--- config.mk ---
export PLATFORM = asap7
export DESIGN_NAME = word_store_unit
export DESIGN_NICKNAME = d
export VERILOG_FILES = /design/src/rtl/word_store_unit.sv
export SDC_FILE = /design/constraint.sdc
export NUM_CORES = 1
export LEC_CHECK = 0
export ABC_CLOCK_PERIOD_IN_PS = 210
export CORE_MARGIN = 3
export CORE_UTILIZATION = 45
export CORNER = BC
export CTS_BUF_LIST = BUFx4_ASAP7_75t_R
export DETAILED_ROUTE_END_ITERATION = 8
export DONT_BUFFER_PORTS = 1
export PLACE_DENSITY = 0.71
export SLEW_MARGIN = 20
export SYNTH_ARGS = -nofsm -noshare
export SYNTH_HDL_FRONTEND = slang
export SYNTH_SLANG_ARGS = --single-unit
export TNS_END_PERCENT = 30
--- constraint.sdc ---
# times in ps, capacitances in fF
create_clock -name clock -period 210 [get_ports clock]
set_input_delay 31.5 -clock clock [delete_from_list [all_inputs] [get_ports clock]]
set_output_delay 31.5 -clock clock [all_outputs]
set_load 1 [all_outputs]
--- src/rtl/word_store_unit.sv ---
`default_nettype none
// ============================================================================
// word_store_unit : serializes a 1/2/4-byte store into byte-wide memory writes,
//                   least-significant byte first at the lowest address.
// Revision: 1.0
// ============================================================================
module word_store_unit #(
    parameter int ADDR_WIDTH = 16
) (
    input  logic                  clock,
    input  logic                  reset,
    input  logic                  Start,
    input  logic [1:0]            Size,
    input  logic [ADDR_WIDTH-1:0] Addr,
    input  logic [31:0]           Data,
    input  logic                  MemReady,
    output logic                  MemWE,
    output logic [ADDR_WIDTH-1:0] MemAddr,
    output logic [7:0]            MemData,
    output logic                  Busy,
    output logic                  Done
);

    typedef enum logic [1:0] {
        S_IDLE  = 2'd0,
        S_WRITE = 2'd1,
        S_DONE  = 2'd2
    } state_t;

    state_t                r_state;
    logic [23:0]           r_rest;
    logic [1:0]            r_idx;
    logic [1:0]            r_last;
    logic                  r_we;
    logic [ADDR_WIDTH-1:0] r_maddr;
    logic [7:0]            r_mdata;
    logic                  r_busy;
    logic                  r_done;
    logic [1:0]            w_last;

    // Index of the final byte; the reserved encoding is treated as a word.
    always_comb begin
        w_last = 2'd3;
        case (Size)
            2'b00:   w_last = 2'd0;
            2'b01:   w_last = 2'd1;
            default: w_last = 2'd3;
        endcase
    end

    // MemAddr/MemData double as the running address and current byte, so the
    // remaining bytes live in a shift register that is drained low byte first.
    always_ff @(posedge clock) begin
        if (reset) begin
            r_state <= S_IDLE;
            r_rest  <= '0;
            r_idx   <= '0;
            r_last  <= '0;
            r_we    <= 1'b0;
            r_maddr <= '0;
            r_mdata <= '0;
            r_busy  <= 1'b0;
            r_done  <= 1'b0;
        end else begin
            case (r_state)
                S_IDLE: begin
                    r_done <= 1'b0;
                    if (Start) begin
                        r_state <= S_WRITE;
                        r_rest  <= Data[31:8];
                        r_idx   <= 2'd0;
                        r_last  <= w_last;
                        r_we    <= 1'b1;
                        r_busy  <= 1'b1;
                        r_maddr <= Addr;
                        r_mdata <= Data[7:0];
                    end
                end
                S_WRITE: begin
                    if (MemReady) begin
                        if (r_idx == r_last) begin
                            r_state <= S_DONE;
                            r_we    <= 1'b0;
                            r_busy  <= 1'b0;
                            r_done  <= 1'b1;
                        end else begin
                            r_idx   <= r_idx + 2'd1;
                            r_maddr <= r_maddr + ADDR_WIDTH'(1);
                            r_mdata <= r_rest[7:0];
                            r_rest  <= {8'h00, r_rest[23:8]};
                        end
                    end
                end
                S_DONE: begin
                    r_state <= S_IDLE;
                    r_done  <= 1'b0;
                end
                default: begin
                    r_state <= S_IDLE;
                    r_we    <= 1'b0;
                    r_busy  <= 1'b0;
                    r_done  <= 1'b0;
                end
            endcase
        end
    end

    assign MemWE   = r_we;
    assign MemAddr = r_maddr;
    assign MemData = r_mdata;
    assign Busy    = r_busy;
    assign Done    = r_done;

endmodule
`default_nettype wire

==> qor.yml <==
async_flop_share_pct: 0
dp_hpwl_um: 766
crit_required_ps: 243
io_pins: 81
postLayoutCoreUtil_pct: 51.9
clk_pin_slew_worst_paths_ps: 24
clkPwrFrac_pct: 21.2
multi_input_area_um2: 23.5
core_um2: 92.4
slew_violations: 0
dr_wl_m3_um: 424
placed_area_um2: 45.8
slew_headroom_pct: 50.2
clk_path_buf_depth: 2
min_period_ps: 203
route.m4.wl_um: 112
power_uw: 939
combPwrFrac_pct: 27.0
worstMarginPinSlew_ps: 159
synth_fp_nets: 388
intPower_uw: 642
ys_ff_latch: 56
yosysUniqueCellTypes: 28
hold_viol_final: 0
rsz0062_at_grt: "no"
drc: 0
endpoint_kind: "flip-flop"
routedWlPerCell_um: 2.38
grt_usage_pct: 4.66
skew_ps: 3.63
numCtsBuffers: 5
overflow: 0
portBuffers: 0
avgViaCountPerCell: 7.25
synth_ff_type: "DFFHQNx1"
avgSynthCellArea_um2: 0.130
clock_latency_ps: 45
syn2layout_area_growth_pct: 10.5
wl_m2_um: 369
nFillCells: 488
hold_class: "in -> reg"
crit_family: "compound AO/OA/AOI/OAI gates"
cpPeakStageDelay_ps: 44
synth-seq-area-share_pct: 37.6
max_cap_violations: 0
regArea_um2: 16.3
startpoint_type: "flip-flop"
grt_max_degree: 51
drtAntennaViolNets: 0
path_cells: "XNOR2x2, AOI21x1, AO21x1, BUFx10, OA211x2, AOI211x1"
cp_max_fo: 50
cts.sinks: 56
drt_iter0_drc: 79
vias: 3089
cts_tree: "built"
finalNetCount: 409
peakVddDrop_uv: 6530
initial_core_util_pct: 47.0
gp_congestion: 0.532
postSynthCellCount: 334
crit_arrival_ps: 236
rows: 35
cp_slowest_cell: "DFFHQNx1"
grt_pass1_wl_mm: 1.48
die_w_um: 15.8
routed_wirelength_mm: 1.02
die_h_um: 15.8
clock-root-buffer: "BUFx4"
seqPwrFrac_pct: 51.8
switching_share_pct: 31.6
cts_htree_levels: 2
finalSetupTns_ps: 0
yosys_warnings: 1
outcome: "finished, final reports clean"
finalSetupViolCount: 0
drt-pass1-iter-count: 3
switchingPower_uw: 297
syn_area_um2: 43.4
leakage_nw: 26.9
n_antenna_cell: 0
period_share_pct: 96.9
power_per_cell_area_nw_per_um2: 19600
drive_gt1_share_pct: 32.0
crit_buf_inv: 1
fmaxAchievable_mhz: 4910
dieArea_um2: 250
grt_pass1_vias: 2825
design_area_um2: 47.9
crit_type: "reg -> reg"
==> area by class of cell <==
cell class | instances | area share (%)
multi-input cells | 214 | 49.0
flip-flops and latches | 56 | 34.1
clock inverters | 3 | 0.456
inverters | 36 | 3.29
well taps | 70 | 4.26
clock buffers | 5 | 1.06
repair buffers | 42 | 7.82
==> cell families (layout without fill, tap and decap cells) <==
| logic type | after synthesis | count (layout) | synth area share (%) |
|---|---|---|---|
| DFF | 56 | 56 | 37.6 |
| and+or+nand+nor | 91 | 91 | 19.3 |
| xor gates and xnor gates | 2 | 2 | 0.739 |
| AOI/OAI and AO/OA | 121 | 121 | 33.9 |
| buffers and inverters | 64 | 86 | 8.34 |
==> power by group through the flow <==
stage                     Sequential (mW)  Clock [mW]  Combinational (mW)
after detailed placement            0.502           0               0.239
after floorplan                     0.503           0               0.209
after global placement              0.502           0               0.238
after CTS                           0.487       0.203               0.254
final                               0.487       0.199               0.253
after global routing                0.489       0.212               0.268
==> per-layer routing <==
metal,vias to the layer above,part of all wire (%),track usage (%)
M1,1228,-,-
M2,1651,36,9.53
M3,146,42,7.85
M4,62,11,2.73
M5,2,11,3.03
M6,0,0,0
M7,-,0,0
==> worst register-to-register path: stages, from the launching register on <==
cell and delay (ps):
DFFHQNx1 44, XNOR2x2 29, AOI21x1 14, AO21x1 19
BUFx10 24, OA211x2 51, AOI211x1 11
==> final timing paths <==
| check | startpoint | end | slack, ps | cells past startpoint |
|---|---|---|---|---|
| max | r_idx[0]$_SDFFE_PP0P_ | r_rest[4]$_SDFFE_PP0P_ | 7 | 6 |
| min | Addr[9] | MemAddr[9]$_SDFFE_PP0P_ | 1 | 3 |
| max reg2reg | r_idx[0]$_SDFFE_PP0P_ | r_rest[4]$_SDFFE_PP0P_ | 7 | 6 |
| min reg2reg | r_rest[2]$_SDFFE_PP0P_ | r_rest[2]$_SDFFE_PP0P_ | 40 | 1 |
==> stage by stage <==
step	hold WS (ps)	setup WS (ps)	std cells
2_1_floorplan	38.2	0.610	334
3_3_place_gp	33.1	12.3	400
3_5_place_dp	33.1	8.66	400
4_1_cts	0.821	4.82	423
5_1_grt	0.398	3.55	426
6_report	1.32	6.51	426
==> flip-flops by register name, indices dropped and copies added, names as in the netlist <==
name and cells:
MemData 8, MemAddr 16, r_idx 2, Done 1, r_state 2, r_last 2
Busy 1, r_rest 24
==> what timing repair did <==
item,in CTS,in global routing
hold buffers,15,1
endpoints found under the hold margin,47,1
setup buffers,0,3
setup endpoints to repair,0,15
gates resized for setup,0,3
==> placed cells by master, fill, tap and decap left out, drive strengths merged, types with 7 or more instances in the layout <==
cell type and n:
OA211 33, AND3 14, INV 39, OA21 17, AO21 23, OAI21 7
NAND2 33, AO32 10, AOI211 24, OR3 7, BUF 47, NOR2 18
DFFHQN 56
==> Yosys cell counts, types with 2 or more instances <==
| library cell | count | area (µm²) |
|---|---|---|
| AND2x2 | 2 | 0.175 |
| AND3x1 | 14 | 1.22 |
| AO21x1 | 23 | 2.01 |
| AO32x1 | 10 | 1.17 |
| AOI211x1 | 24 | 4.20 |
| AOI21x1 | 4 | 0.467 |
| BUFx2 | 28 | 2.04 |
| DFFHQNx1 | 56 | 16.3 |
| INVx1 | 36 | 1.57 |
| NAND2x1 | 33 | 2.89 |
| NAND3x1 | 2 | 0.321 |
| NOR2x1 | 18 | 1.57 |
| OA211x2 | 33 | 3.85 |
| OA21x2 | 17 | 1.74 |
| OAI21x1 | 7 | 0.816 |
| OR2x2 | 5 | 0.437 |
| OR3x1 | 6 | 0.525 |
| OR4x1 | 3 | 0.306 |
| OR5x1 | 3 | 0.350 |
| XNOR2x2 | 2 | 0.321 |
Power figures use the tool's default switching activity.
